File: src/rtl/instr_encoder_if.sv
// instr_encoder_if: request/response handshake bundle for instr_encoder.
//   Request side : in_valid/in_ready plus opcode, register, funct and immediate fields.
//   Response side: out_valid/out_ready plus encoded instruction word and error flag.
// Modports: master = injector view (drives requests, consumes words);
//           slave  = encoder view.
interface instr_encoder_if;
  logic        in_valid;
  logic        in_ready;
  logic [6:0]  in_opcode;
  logic [4:0]  in_rd;
  logic [4:0]  in_rs1;
  logic [4:0]  in_rs2;
  logic [2:0]  in_funct3;
  logic [6:0]  in_funct7;
  logic [31:0] in_imm;
  logic        out_valid;
  logic        out_ready;
  logic [31:0] out_instr;
  logic        out_err;

  modport master (
    output in_valid, in_opcode, in_rd, in_rs1, in_rs2, in_funct3, in_funct7, in_imm,
    output out_ready,
    input  in_ready, out_valid, out_instr, out_err
  );

  modport slave (
    input  in_valid, in_opcode, in_rd, in_rs1, in_rs2, in_funct3, in_funct7, in_imm,
    input  out_ready,
    output in_ready, out_valid, out_instr, out_err
  );
endinterface

File: src/rtl/instr_encoder.sv
// instr_encoder: packs opcode/funct/register fields and a signed immediate into an
// RV32I instruction word (U/J/I/shift/B/S/R formats). Two-stage valid/ready pipeline,
// full throughput, in order; counts output handshakes.
// Ports:
//   Clock     - rising-edge clock
//   Reset_n   - asynchronous active-low reset
//   bus       - instr_encoder_if.slave (request fields in, encoded word out)
//   enc_count - number of output handshakes, wraps to 0
// Parameters: COUNT_W (enc_count width), NOP_INSTR (word for unsupported opcode).
// Optional feature macro: IMM_RANGE_CHECK_EN -- flags immediates not representable
// in the selected format via out_err. Without it, out_err only marks unsupported opcodes.
module instr_encoder #(
  parameter int unsigned COUNT_W   = 16,
  parameter logic [31:0] NOP_INSTR = 32'h0000_0013
) (
  input  logic               Clock,
  input  logic               Reset_n,
  instr_encoder_if.slave     bus,
  output logic [COUNT_W-1:0] enc_count
);

  typedef enum logic [2:0] {
    FMT_U, FMT_J, FMT_I, FMT_SH, FMT_B, FMT_S, FMT_R, FMT_BAD
  } fmt_e;

  // Stage 1 state
  logic        s1_valid_q, s1_valid_d;
  fmt_e        s1_fmt_q, s1_fmt_d;
  logic [6:0]  s1_op_q, s1_op_d;
  logic [4:0]  s1_rd_q, s1_rd_d;
  logic [4:0]  s1_rs1_q, s1_rs1_d;
  logic [4:0]  s1_rs2_q, s1_rs2_d;
  logic [2:0]  s1_f3_q, s1_f3_d;
  logic [6:0]  s1_f7_q, s1_f7_d;
  logic [31:0] s1_imm_q, s1_imm_d;
  // Stage 2 state (drives the output port directly)
  logic        s2_valid_q, s2_valid_d;
  logic [31:0] out_instr_q, out_instr_d;
  logic        out_err_q, out_err_d;
  logic [COUNT_W-1:0] cnt_q, cnt_d;

  logic        s2_adv;
  logic        in_ready;
  fmt_e        in_fmt;
  logic [31:0] enc_instr;
  logic        enc_err;

  // S1 empties into S2 exactly when S2 can take it, so in_ready depends
  // combinationally on out_ready and a full pipe still streams without bubbles.
  assign s2_adv        = !s2_valid_q || bus.out_ready;
  assign in_ready      = !s1_valid_q || s2_adv;
  assign bus.in_ready  = in_ready;
  assign bus.out_valid = s2_valid_q;
  assign bus.out_instr = out_instr_q;
  assign bus.out_err   = out_err_q;
  assign enc_count     = cnt_q;

  // Format select from opcode (and funct3 for the shift-immediate variant)
  always_comb begin
    in_fmt = FMT_BAD;
    case (bus.in_opcode)
      7'b0110111, 7'b0010111: in_fmt = FMT_U;
      7'b1101111:             in_fmt = FMT_J;
      7'b1100111, 7'b0000011: in_fmt = FMT_I;
      7'b0010011:             in_fmt = (bus.in_funct3 == 3'b001 || bus.in_funct3 == 3'b101)
                                       ? FMT_SH : FMT_I;
      7'b1100011:             in_fmt = FMT_B;
      7'b0100011:             in_fmt = FMT_S;
      7'b0110011:             in_fmt = FMT_R;
      default:                in_fmt = FMT_BAD;
    endcase
  end

  // Word packing from S1 registers
  always_comb begin
    enc_instr = NOP_INSTR;
    enc_err   = 1'b0;
    case (s1_fmt_q)
      FMT_U:  enc_instr = {s1_imm_q[31:12], s1_rd_q, s1_op_q};
      FMT_J:  enc_instr = {s1_imm_q[20], s1_imm_q[10:1], s1_imm_q[11], s1_imm_q[19:12],
                           s1_rd_q, s1_op_q};
      FMT_I:  enc_instr = {s1_imm_q[11:0], s1_rs1_q, s1_f3_q, s1_rd_q, s1_op_q};
      FMT_SH: enc_instr = {s1_f7_q, s1_imm_q[4:0], s1_rs1_q, s1_f3_q, s1_rd_q, s1_op_q};
      FMT_B:  enc_instr = {s1_imm_q[12], s1_imm_q[10:5], s1_rs2_q, s1_rs1_q, s1_f3_q,
                           s1_imm_q[4:1], s1_imm_q[11], s1_op_q};
      FMT_S:  enc_instr = {s1_imm_q[11:5], s1_rs2_q, s1_rs1_q, s1_f3_q, s1_imm_q[4:0],
                           s1_op_q};
      FMT_R:  enc_instr = {s1_f7_q, s1_rs2_q, s1_rs1_q, s1_f3_q, s1_rd_q, s1_op_q};
      default: begin
        enc_instr = NOP_INSTR;
        enc_err   = 1'b1;
      end
    endcase
`ifdef IMM_RANGE_CHECK_EN
    case (s1_fmt_q)
      FMT_U:  if (s1_imm_q[11:0] != '0) enc_err = 1'b1;
      FMT_J:  if (s1_imm_q[0] || s1_imm_q[31:20] != {12{s1_imm_q[20]}}) enc_err = 1'b1;
      FMT_I,
      FMT_S:  if (s1_imm_q[31:11] != '0 && s1_imm_q[31:11] != '1) enc_err = 1'b1;
      FMT_SH: if (s1_imm_q[31:5] != '0) enc_err = 1'b1;
      FMT_B:  if (s1_imm_q[0] || s1_imm_q[31:12] != {20{s1_imm_q[12]}}) enc_err = 1'b1;
      default: ;
    endcase
`endif
  end

  // Next-state for both stages and the counter
  always_comb begin
    s1_valid_d  = s1_valid_q;
    s1_fmt_d    = s1_fmt_q;
    s1_op_d     = s1_op_q;
    s1_rd_d     = s1_rd_q;
    s1_rs1_d    = s1_rs1_q;
    s1_rs2_d    = s1_rs2_q;
    s1_f3_d     = s1_f3_q;
    s1_f7_d     = s1_f7_q;
    s1_imm_d    = s1_imm_q;
    s2_valid_d  = s2_valid_q;
    out_instr_d = out_instr_q;
    out_err_d   = out_err_q;
    cnt_d       = cnt_q;

    if (s2_adv) begin
      s2_valid_d = s1_valid_q;
      if (s1_valid_q) begin
        out_instr_d = enc_instr;
        out_err_d   = enc_err;
      end
    end
    if (in_ready) begin
      s1_valid_d = bus.in_valid;
      if (bus.in_valid) begin
        s1_fmt_d = in_fmt;
        s1_op_d  = bus.in_opcode;
        s1_rd_d  = bus.in_rd;
        s1_rs1_d = bus.in_rs1;
        s1_rs2_d = bus.in_rs2;
        s1_f3_d  = bus.in_funct3;
        s1_f7_d  = bus.in_funct7;
        s1_imm_d = bus.in_imm;
      end
    end
    if (s2_valid_q && bus.out_ready) cnt_d = cnt_q + COUNT_W'(1);
  end

  always_ff @(posedge Clock or negedge Reset_n) begin
    if (!Reset_n) begin
      s1_valid_q  <= 1'b0;
      s1_fmt_q    <= FMT_BAD;
      s1_op_q     <= '0;
      s1_rd_q     <= '0;
      s1_rs1_q    <= '0;
      s1_rs2_q    <= '0;
      s1_f3_q     <= '0;
      s1_f7_q     <= '0;
      s1_imm_q    <= '0;
      s2_valid_q  <= 1'b0;
      out_instr_q <= '0;
      out_err_q   <= 1'b0;
      cnt_q       <= '0;
    end else begin
      s1_valid_q  <= s1_valid_d;
      s1_fmt_q    <= s1_fmt_d;
      s1_op_q     <= s1_op_d;
      s1_rd_q     <= s1_rd_d;
      s1_rs1_q    <= s1_rs1_d;
      s1_rs2_q    <= s1_rs2_d;
      s1_f3_q     <= s1_f3_d;
      s1_f7_q     <= s1_f7_d;
      s1_imm_q    <= s1_imm_d;
      s2_valid_q  <= s2_valid_d;
      out_instr_q <= out_instr_d;
      out_err_q   <= out_err_d;
      cnt_q       <= cnt_d;
    end
  end

endmodule
File: src/flat_wrapper.sv
// flat-port wrapper written by rule: the top's interface ports become plain ports
module instr_encoder_flat 
#(
  parameter int unsigned COUNT_W   = 16,
  parameter logic [31:0] NOP_INSTR = 32'h0000_0013
)
  (Clock, Reset_n, enc_count, bus_in_valid, bus_in_opcode, bus_in_rd, bus_in_rs1, bus_in_rs2, bus_in_funct3, bus_in_funct7, bus_in_imm, bus_out_ready, bus_in_ready, bus_out_valid, bus_out_instr, bus_out_err);
  instr_encoder_if bus_i ();
  input  logic Clock;
  input  logic Reset_n;
  output logic [COUNT_W-1:0] enc_count;
  input wire logic [$bits(bus_i.in_valid)-1:0] bus_in_valid;
  input wire logic [$bits(bus_i.in_opcode)-1:0] bus_in_opcode;
  input wire logic [$bits(bus_i.in_rd)-1:0] bus_in_rd;
  input wire logic [$bits(bus_i.in_rs1)-1:0] bus_in_rs1;
  input wire logic [$bits(bus_i.in_rs2)-1:0] bus_in_rs2;
  input wire logic [$bits(bus_i.in_funct3)-1:0] bus_in_funct3;
  input wire logic [$bits(bus_i.in_funct7)-1:0] bus_in_funct7;
  input wire logic [$bits(bus_i.in_imm)-1:0] bus_in_imm;
  input wire logic [$bits(bus_i.out_ready)-1:0] bus_out_ready;
  output wire logic [$bits(bus_i.in_ready)-1:0] bus_in_ready;
  output wire logic [$bits(bus_i.out_valid)-1:0] bus_out_valid;
  output wire logic [$bits(bus_i.out_instr)-1:0] bus_out_instr;
  output wire logic [$bits(bus_i.out_err)-1:0] bus_out_err;
  assign bus_i.in_valid = bus_in_valid;
  assign bus_i.in_opcode = bus_in_opcode;
  assign bus_i.in_rd = bus_in_rd;
  assign bus_i.in_rs1 = bus_in_rs1;
  assign bus_i.in_rs2 = bus_in_rs2;
  assign bus_i.in_funct3 = bus_in_funct3;
  assign bus_i.in_funct7 = bus_in_funct7;
  assign bus_i.in_imm = bus_in_imm;
  assign bus_i.out_ready = bus_out_ready;
  assign bus_in_ready = bus_i.in_ready;
  assign bus_out_valid = bus_i.out_valid;
  assign bus_out_instr = bus_i.out_instr;
  assign bus_out_err = bus_i.out_err;
  instr_encoder #(.COUNT_W(COUNT_W), .NOP_INSTR(NOP_INSTR)) u_core (.Clock(Clock), .Reset_n(Reset_n), .bus(bus_i), .enc_count(enc_count));
endmodule
File: config.mk
export PLATFORM = ihp-sg13g2
export DESIGN_NAME = instr_encoder_flat
export DESIGN_NICKNAME = d
export VERILOG_FILES = /design/src/rtl/instr_encoder_if.sv /design/src/rtl/instr_encoder.sv /design/src/flat_wrapper.sv
export SDC_FILE = /design/constraint.sdc
export NUM_CORES = 1
export LEC_CHECK = 0
export ABC_AREA = 1
export BUFFER_PORTS_ARGS = -buffer_cell sg13g2_buf_1
export CAP_MARGIN = 10
export CORE_ASPECT_RATIO = 0.6
export CORE_MARGIN = 20
export CORE_UTILIZATION = 45
export DETAILED_ROUTE_END_ITERATION = 10
export PLACE_DENSITY = 0.75
export RECOVER_POWER = 100
export SLEW_MARGIN = 20
export SYNTH_ARGS = -nofsm -noshare
export SYNTH_HDL_FRONTEND = slang
export SYNTH_SLANG_ARGS = --single-unit
File: constraint.sdc
create_clock -name Clock -period 1.9 [get_ports Clock]
set_input_delay 0.38 -clock Clock [delete_from_list [all_inputs] [get_ports Clock]]
set_output_delay 0.38 -clock Clock [all_outputs]
set_load 0.03 [all_outputs]
# --- Word-level counts from Yosys, hierarchy flattened ---
# Index checks and enable logic that the tools add are counted.
word_totals:
  ff_bits: 118
  word_cells: 47
op_classes:
  addsub: 1
  eq_ne: 17
  n_mux: 4
  n_reduce_logical: 12
op_table:
  columns: ["operator", "count"]
  rows:
  - ["32-bit one-hot mux with 7 select lines", 1]
  - ["7-bit by 6-bit == test with 1-bit output, second input constant", 3]
  - ["7-bit == test, second input constant", 3]
  - ["3-bit one-hot mux with 7 select lines", 1]
  - ["16-bit by 1-bit adder with 16-bit output, second input constant", 1]
  - ["7-bit by 5-bit == test with 1-bit output, second input constant", 2]
  - ["3-bit == test, second input constant", 4]
  - ["7-bit by 2-bit == test with 1-bit output, second input constant", 1]
  - ["7-bit OR reduction", 1]
  - ["3-bit by 1-bit == test with 1-bit output, second input constant", 2]
  - ["3-bit by 2-bit == test with 1-bit output, second input constant", 2]
  - ["2-bit AND reduction", 2]
  - ["2-bit OR reduction", 2]
  - ["3-bit zero test", 1]
  - ["1-bit logical OR", 3]
  - ["1-bit zero test", 2]
  - ["1-bit two-way mux", 2]
  - ["1-bit logical AND", 1]

# --- Longest topological paths before layout ---
# Gate-level depths: netlist of the first run.
depth:
  ltp_word: 4
  mapped_depth: 9
  depth_no_buf: 9

# --- Least setup slack after synthesis of the first run ---
# Ideal clock, no wire load.
synth_timing:
  path_kind: "input port to flip-flop"
  from: "input bus_out_ready"
  to: "register u_core.cnt_q[15], in the netlist u_core.enc_count[15]"
  t_arrival_ps: 1387
  required_time_ps: 1774
  setup_slack_ps: 387
  stages: 8
  path_buffers: 0
  path_cell_list: "nand2_2 -> inv_2 -> nand4_1 -> nor3_2 -> nand3_1 -> nor3_2 -> nand3_1 -> xnor2_1"
synth_between:
  elab_chain_len: 1
synth_lines:
  columns: ["item", "line_no", "rtl"]
  rows:
  - ["start, declared", "flat_wrapper.sv:20", "input wire logic [$bits(bus_i.out_ready)-1:0] bus_out_ready;"]
  - ["1-bit logical AND", "instr_encoder.sv:143", "if (s2_valid_q && bus.out_ready) cnt_d = cnt_q + COUNT_W'(1);"]
  - ["end signal, assigned", "instr_encoder.sv:174", "cnt_q <= cnt_d;"]
  - ["end, declared", "instr_encoder.sv:40", "logic [COUNT_W-1:0] cnt_q, cnt_d;"]
# No other way between the ends.
# A chain may end at the register's enable or synchronous reset.

# --- Worst setup path in the final report of the first run ---
layout_timing:
  from: "register u_core.cnt_q[0], in the netlist u_core.enc_count[0]"
  to: "register u_core.cnt_q[15], in the netlist u_core.enc_count[15]"
layout_between:
  elab_chain_len: 1
layout_lines:
  columns: ["item", "line_no"]
  rows:
  - ["16-bit by 1-bit adder with 16-bit output", "instr_encoder.sv:143"]
# No other way between the ends.

==> flow_summary.toml, run 1 <==
[yosys]
synth_top_area_share = 0.631
yosys.area.top_type = "dfrbpq_1"
synth_most_common_cell = "dfrbpq_1"
ys_seq_area_frac = 0.631
ys_ff_latch = 118
synth_warnings = 1
syn_inst = 472
syn-cell-area_um2 = 9170
synth.avg_cell_area_um2 = 19.4
netlist_top_cells_area = "dfrbpq_1, mux2_1, o21ai_1"
ys.flop_type = "dfrbpq_1"
synth_common_cells = "dfrbpq_1, inv_1, mux2_1"
synth_fp_nets = 540
synth.distinct_cells = 21

[power_and_ir_drop]
power.share.clock = 0.401
combPwrFrac = 0.121
seqPwrFrac = 0.478
p_int_mw = 6.82
power_leakage_nw = 569
p_sw_mw = 1.88
swShare = 0.216
powerDensity_nw_per_um2 = 736
ir_drop_mv = 10.3

[flow_run]
cap_violations = 0

[placed_design]
dp_hpwl_mm = 15.3
preCtsSetupSlack_ps = 223
port_buffers = 118
gp_congestion = 0.556
placed_cell_area_um2 = 10300

[floorplan]
dieArea_um2 = 33800
rows = 28
die_h_um = 151
core_um2 = 19500
n_tap_cell = 0
pin_count = 119
initial_core_util = 0.471
die_x_um = 224

[layout]
drive_gt1_frac = 0.0776
finalNetCount = 743
n_fill_cell = 952
synthToLayoutAreaGrowth_pct = 28.9
multi_input_area_um2 = 2900
register_area_um2 = 5780
fin_area_um2 = 11800
diodes = 0

[critical_path]
start_kind = "flip-flop"
end_kind = "flip-flop"
critPathKind = "flip-flop to flip-flop"
crit_required_ps = 2140
arrival_ps = 1770
critPathMaxFanout = 4

[route]
first_iter_violations = 249
drtPass1Iterations = 4
drt_wl_total_mm = 19.9
vias = 4139
vias_per_cell = 6.06
ant_nets = 0
avgRoutedWirePerCell_um = 29.1
drc = 0

[timing]
finalMaxSlewViolations = 0
finalHoldViolCount = 0
setup_slack_ps = 369
finClkSkew_ps = 5.91
layout_min_cycle_time_ps = 1530
setup-violations-final = 0
fin_crit_sh = 0.806
slew_headroom = 0.832
grt_setup_unrepaired = "false"
fin_tns_setup_ps = 0
fmax_mhz = 653
drv_fanout = 1
tightest_slew_ps = 420

[cts]
cts_tree = "built"
clkSlewWorstSetupHoldPaths_ps = 20
clockRootBuffer = "buf_8"
cts_setup_buffers = 0
cts_max_level = 5
insertion_delay_ps = 360
cts.sinks = 118
clock_path_buffers = 3
cts_hold_buf = 0
cts_resized = 0
cts_buffers = 49

[global_routing]
overflow = 0
grt_max_degree = 17
grt_pass1_vias = 4317
grt_pass1_wl_mm = 30.0
grt_use_total = 0.0790
antenna_found_initial = 0

[run_status]
violations = "max-fanout violations"
status = "complete, but fails checks"

[worst_hold_path]
hp-class = "input port to flip-flop"
sequential cells by signal, indices dropped and copies added (netlist names):
name / cells
u_core.s1_f3_q: 3
u_core.s1_imm_q: 32
u_core.bus.out_instr: 32
u_core.bus.out_valid: 1
u_core.s1_rd_q: 5
u_core.enc_count: 16
u_core.s1_valid_q: 1
u_core.s1_op_q: 7
u_core.s1_rs2_q: 5
u_core.s1_f7_q: 7
u_core.s1_fmt_q: 3
u_core.bus.out_err: 1
u_core.s1_rs1_q: 5
cell type report:
cell class / instances / share of cell area
multi-input cells: 274 / 0.246
clock inverters: 10 / 0.00461
inverters: 60 / 0.0278
repair buffers: 172 / 0.106
clock buffers: 49 / 0.127
flip-flops and latches: 118 / 0.489
metal layers:
metal / part of all wire / wire (um) / global-route usage / vias to the layer above
Metal1: - / - / - / 2124
Metal2: 0.51 / 10100 / 0.190 / 1880
Metal3: 0.46 / 9070 / 0.131 / 135
Metal4: 0.036 / 708 / 0.00258 / 0
Metal5: 0 / 0 / 0 / -
cell families (layout without fill, tap and decap cells):
group                     after synthesis  in the layout  synth area share
and+or+nand+nor                       120            120             0.109
muxes                                  42             42            0.0831
AOI/OAI and AO/OA                     102            102             0.110
buffers and inverters                  80            291            0.0519
xor gates and xnor gates               10             10            0.0158
DFF                                   118            118             0.631
through the flow:
stage / hold slack (ps) / util / total power [mW] / cells
floorplan: 267 / - / 4.81 / 472
global placement: 276 / 0.529 / 5.21 / 624
detailed placement: 274 / 0.529 / 5.25 / 624
CTS: 180 / 0.609 / 8.75 / 683
global route: 185 / 0.607 / 8.98 / 683
finish: 199 / 0.607 / 8.70 / 683
worst max-delay path: stages (launching register included):
cell	delay, ps
dfrbpq_1	220
nand2_2	70
nor3_1	130
nand4_1	180
nor3_2	160
nand3_1	220
nor3_2	200
nand3_1	120
xnor2_1	110
final timing paths:
path / start / to / slack [ps] / depth (start not counted)
setup / recovery: u_core.enc_count[0] / u_core.enc_count[15] / 370 / 8
hold / removal: bus_in_imm[23] / u_core.s1_imm_q[23] / 200 / 3
setup reg to reg: u_core.enc_count[0] / u_core.enc_count[15] / 370 / 8
hold reg to reg: u_core.enc_count[15] / u_core.enc_count[15] / 280 / 1
max in group asynchronous: Reset_n / u_core.s1_op_q[2] / 1020 / 3
min in group asynchronous: Reset_n / u_core.s1_f7_q[6] / 350 / 1
cells in the final DEF (no fill, tap or decap), types with 2 or more instances in the layout:
cell / instances
a21oi_1: 33
a221oi_1: 7
a22oi_1: 23
buf_1: 172
buf_16: 16
buf_8: 33
dfrbpq_1: 118
inv_1: 69
mux2_1: 42
nand2_1: 39
nand3_1: 13
nand4_1: 5
nor2_1: 39
nor2b_1: 4
nor3_1: 9
nor3_2: 2
nor4_1: 7
o21ai_1: 39
xnor2_1: 9
power by group through the flow:
stage / registers (mW) / clock network [mW] / logic (mW)
floorplan: 4.38 / 0 / 0.430
global placement: 4.16 / 0 / 1.04
detailed placement: 4.18 / 0 / 1.07
CTS: 4.16 / 3.51 / 1.08
global route: 4.20 / 3.63 / 1.15
finish: 4.16 / 3.49 / 1.05
(Power assumes the default switching activity.)
==> run 2, diff against run 1 <==
- clock period: 1.9 -> 1.5 ns (I/O delays scaled with it)
==> flow_summary.toml, run 2 (same netlist as run 1, synthesis figures left out) <==
[floorplan]
rows = 28
core_um2 = 19500
initial_core_util = 0.471
n_tap_cell = 0
die_h_um = 151
pin_count = 119
die_x_um = 224
dieArea_um2 = 33800

[global_routing]
grt_max_degree = 17
grt_pass1_vias = 4364
grt_use_total = 0.0800
overflow = 0
antenna_found_initial = 0
grt_pass1_wl_mm = 30.4

[placed_design]
dp_hpwl_mm = 15.4
port_buffers = 118
placed_cells = 636
gp_congestion = 0.557
preCtsSetupSlack_ps = 18.0

[run_status]
violations = "max-fanout violations"
status = "complete, but fails checks"

[critical_path]
end_kind = "flip-flop"
cp_top_family = "simple AND/OR/NAND/NOR gates"
worstPathCellList = "nand2_1, inv_2, nand4_1, nor3_2, nand3_1, nor3_2, nand2_1, xnor2_1"
max_stage_delay_ps = 200
arrival_ps = 1590
crit_required_ps = 1730
critPathMaxFanout = 4
start_kind = "flip-flop"
crit_path_top_delay_cell = "dfrbpq_1"
critPathBufInv = 1
critPathKind = "flip-flop to flip-flop"

[timing]
fin_crit_sh = 0.908
layout_min_cycle_time_ps = 1360
fmax_mhz = 734
fin_tns_setup_ps = 0
drv_fanout = 1
slew_headroom = 0.833
holdWs_ps = 115
finalMaxSlewViolations = 0
finClkSkew_ps = 6.43
setup_slack_ps = 137
setup-violations-final = 0
tightest_slew_ps = 419
finalHoldViolCount = 0
grt_setup_unrepaired = "false"

[flow_run]
cap_violations = 0

[layout]
synthToLayoutAreaGrowth_pct = 29.9
n_fill_cell = 941
diodes = 0
layout_common_cells = "buf_1, dfrbpq_1, inv_1"
drive_gt1_frac = 0.0777
finalNetCount = 755
fin_util = 0.612
stdcell_count = 695
layout_commonest_cell = "buf_1"

[power_and_ir_drop]
swShare = 0.216
p_int_mw = 8.64
seqPwrFrac = 0.477
powerDensity_nw_per_um2 = 926
ir_drop_mv = 14.4
p_sw_mw = 2.38
power_leakage_nw = 568
power.share.clock = 0.400
combPwrFrac = 0.123

[cts]
cts_tree = "built"
cts_max_level = 5
cts_hold_buf = 0
cts_resized = 0
clockRootBuffer = "buf_8"
cts.sinks = 118
cts_buffers = 49
insertion_delay_ps = 360
cts_setup_buffers = 0
clkSlewWorstSetupHoldPaths_ps = 20
clock_path_buffers = 3

[route]
avgRoutedWirePerCell_um = 28.7
drt_wl_total_mm = 19.9
drc = 0
metal3_length_mm = 9.25
vias = 4108
ant_nets = 0
wl_metal2_mm = 10.0
first_iter_violations = 257
routed-wl-metal4_um = 618
highest-signal-layer = "Metal5"
vias_per_cell = 5.91
drtPass1Iterations = 4

[worst_hold_path]
hp-class = "input port to flip-flop"
## run 2: cell types whose count changed in the layout (fill, tap and decap cells not counted)
cell	before	now
buf_1	172	184
inv_1	69	68
inv_2	1	2
nand2_1	39	40
nand2_2	1	0
nor3_1	9	8
nor3_2	2	3
## run 2: tightest hold or removal path, stage by stage
cell and delay (ps):
buf_1 60, nor2_1 60, a21oi_1 30
## run 2: final timing paths
check,endpoint,slack (ps),start,cells past startpoint
max,u_core.enc_count[13],140,u_core.bus.out_valid,8
min,u_core.s1_imm_q[23],120,bus_in_imm[23],3
max reg2reg,u_core.enc_count[13],140,u_core.bus.out_valid,8
min reg2reg,u_core.enc_count[15],290,u_core.enc_count[15],1
max in group asynchronous,u_core.s1_imm_q[8],710,Reset_n,3
min in group asynchronous,u_core.s1_imm_q[0],370,Reset_n,2
## run 2: area by class of cell
type / instances / area, um^2 / area share
inverters: 60 / 330 / 0.0277
multi-input cells: 274 / 2900 / 0.244
flip-flops and latches: 118 / 5780 / 0.485
clock inverters: 10 / 54.4 / 0.00457
clock buffers: 49 / 1500 / 0.126
repair buffers: 184 / 1340 / 0.112
## run 2: per-stage QoR
step | instance area [um^2] | power [mW]
after floorplan | 9170 | 6.09
after global placement | 10400 | 6.62
after detailed placement | 10400 | 6.68
after CTS | 12000 | 11.1
after global routing | 11900 | 11.4
final | 11900 | 11.0
## run 2: power by group through the flow
stage,clock (mW),combinational (mW),sequential [mW]
3_5_place_dp,0,1.39,5.29
2_1_floorplan,0,0.545,5.55
5_1_grt,4.58,1.49,5.32
6_report,4.41,1.36,5.26
4_1_cts,4.42,1.40,5.27
3_3_place_gp,0,1.35,5.27
## run 2: per-layer routing
layer	vias up	global-route usage
Metal4	2	0.00340
Metal5	-	0
Metal1	2150	-
Metal3	99	0.131
Metal2	1857	0.195
==> run 3, diff against run 2 <==
- PLACE_DENSITY: 0.75 -> 0.7
==> flow_summary.toml, run 3 (same netlist as run 1, synthesis figures left out) <==
[run_status]
status = "complete, but fails checks"
violations = "max-fanout violations"

[global_routing]
grt_pass1_wl_mm = 30.8
antenna_found_initial = 0
grt_max_degree = 17
overflow = 0
grt_pass1_vias = 4517
grt_use_total = 0.0798

[route]
avgRoutedWirePerCell_um = 28.5
drc = 0
first_iter_violations = 195
drt_wl_total_mm = 20.0
ant_nets = 0
vias_per_cell = 5.83
vias = 4084
drtPass1Iterations = 4

[floorplan]
pin_count = 119
n_tap_cell = 0
rows = 28
die_h_um = 151
core_um2 = 19500
dieArea_um2 = 33800
initial_core_util = 0.471
die_x_um = 224

[timing]
finalMaxSlewViolations = 0
grt_setup_unrepaired = "false"
tightest_slew_ps = 409
finalHoldViolCount = 0
fin_crit_sh = 0.912
slew_headroom = 0.837
holdWs_ps = 117
finClkSkew_ps = 7.36
fin_tns_setup_ps = 0
setup-violations-final = 0
fmax_mhz = 731
layout_min_cycle_time_ps = 1370
drv_fanout = 1

[layout]
layout_commonest_cell = "buf_1"
diodes = 0
fin_area_um2 = 12000
n_fill_cell = 1012
synthToLayoutAreaGrowth_pct = 30.7
finalNetCount = 761
drive_gt1_frac = 0.0813
fin_util = 0.616
layout_common_cells = "buf_1, dfrbpq_1, inv_1"

[power_and_ir_drop]
ir_drop_mv = 19.4
power_leakage_nw = 551
powerDensity_nw_per_um2 = 921

[worst_hold_path]
hp-class = "input port to flip-flop"

[cts]
cts_setup_buffers = 0
cts_buffers = 49
cts_hold_buf = 0
cts_resized = 0
insertion_delay_ps = 360
clkSlewWorstSetupHoldPaths_ps = 20
clockRootBuffer = "buf_8"
clock_path_buffers = 3
cts_tree = "built"
cts_max_level = 5
cts.sinks = 118

[critical_path]
start_kind = "flip-flop"
r2r_end = "u_core.enc_count[15]"
r2r_cells = 8
crit_required_ps = 1740
arrival_ps = 1610
end_kind = "flip-flop"
crit_end = "u_core.enc_count[15]"
worstSetupStartpoint = "u_core.bus.out_valid"
critPathMaxFanout = 4
critPathKind = "flip-flop to flip-flop"
reg2reg_slack_ps = 130
r2r_start = "u_core.bus.out_valid"

[placed_design]
port_buffers = 118
gp_congestion = 0.555
placed_cell_area_um2 = 10500
dp_hpwl_mm = 15.3

[flow_run]
cap_violations = 0
[run 3: changes by cell type in the layout (fill, tap and decap cells not counted)]
cell / change
nor3_2: -1
nor3_1: +1
nand2_1: -1
nand2_2: +1
buf_1: +3
buf_2: +1
buf_8: +2
[run 3: through the flow]
step	cells	total power, mW	setup slack, ps
2_1_floorplan	472	6.09	28.1
3_3_place_gp	641	6.64	115
3_5_place_dp	642	6.68	12.4
4_1_cts	701	11.1	187
5_1_grt	701	11.4	28.4
6_report	701	11.0	131
[run 3: how the worst min path moves through the flow]
stage / endpoint / slack, ps / from / cells past startpoint
global placement: u_core.enc_count[15] / 270 / u_core.enc_count[15] / 1
detailed placement: u_core.enc_count[15] / 270 / u_core.enc_count[15] / 1
floorplan: u_core.s1_imm_q[21] / 270 / u_core.s1_imm_q[21] / 2
CTS: u_core.s1_imm_q[10] / 100 / bus_in_imm[10] / 3
finish: u_core.s1_imm_q[21] / 120 / bus_in_imm[21] / 3
global route: u_core.s1_f7_q[1] / 90 / bus_in_funct7[1] / 2
[run 3: report_power, final]
| part | internal (mW) | switching (mW) |
|---|---|---|
| Sequential | 5.01 | 0.248 |
| Clock | 3.17 | 1.24 |
| Combinational | 0.475 | 0.887 |
| Total | 8.66 | 2.38 |
[run 3: layout make-up]
type / count / area (um^2) / share of cell area
repair buffers: 190 / 1410 / 0.118
multi-input cells: 274 / 2900 / 0.242
flip-flops and latches: 118 / 5780 / 0.482
inverters: 60 / 330 / 0.0276
clock inverters: 10 / 54.4 / 0.00454
clock buffers: 49 / 1500 / 0.126
[run 3: per-layer routing]
metal,wire length [um],global-route usage
Metal5,0,0
Metal3,9620,0.140
Metal4,213,0
Metal2,10100,0.185
[run 3: critical path, cell delays in order, from the launching register on]
cell	delay (ps)
dfrbpq_1	210
nand2_1	130
inv_2	70
nand4_1	150
nor3_1	140
nand3_1	150
nor3_2	170
nand3_1	130
xnor2_1	110
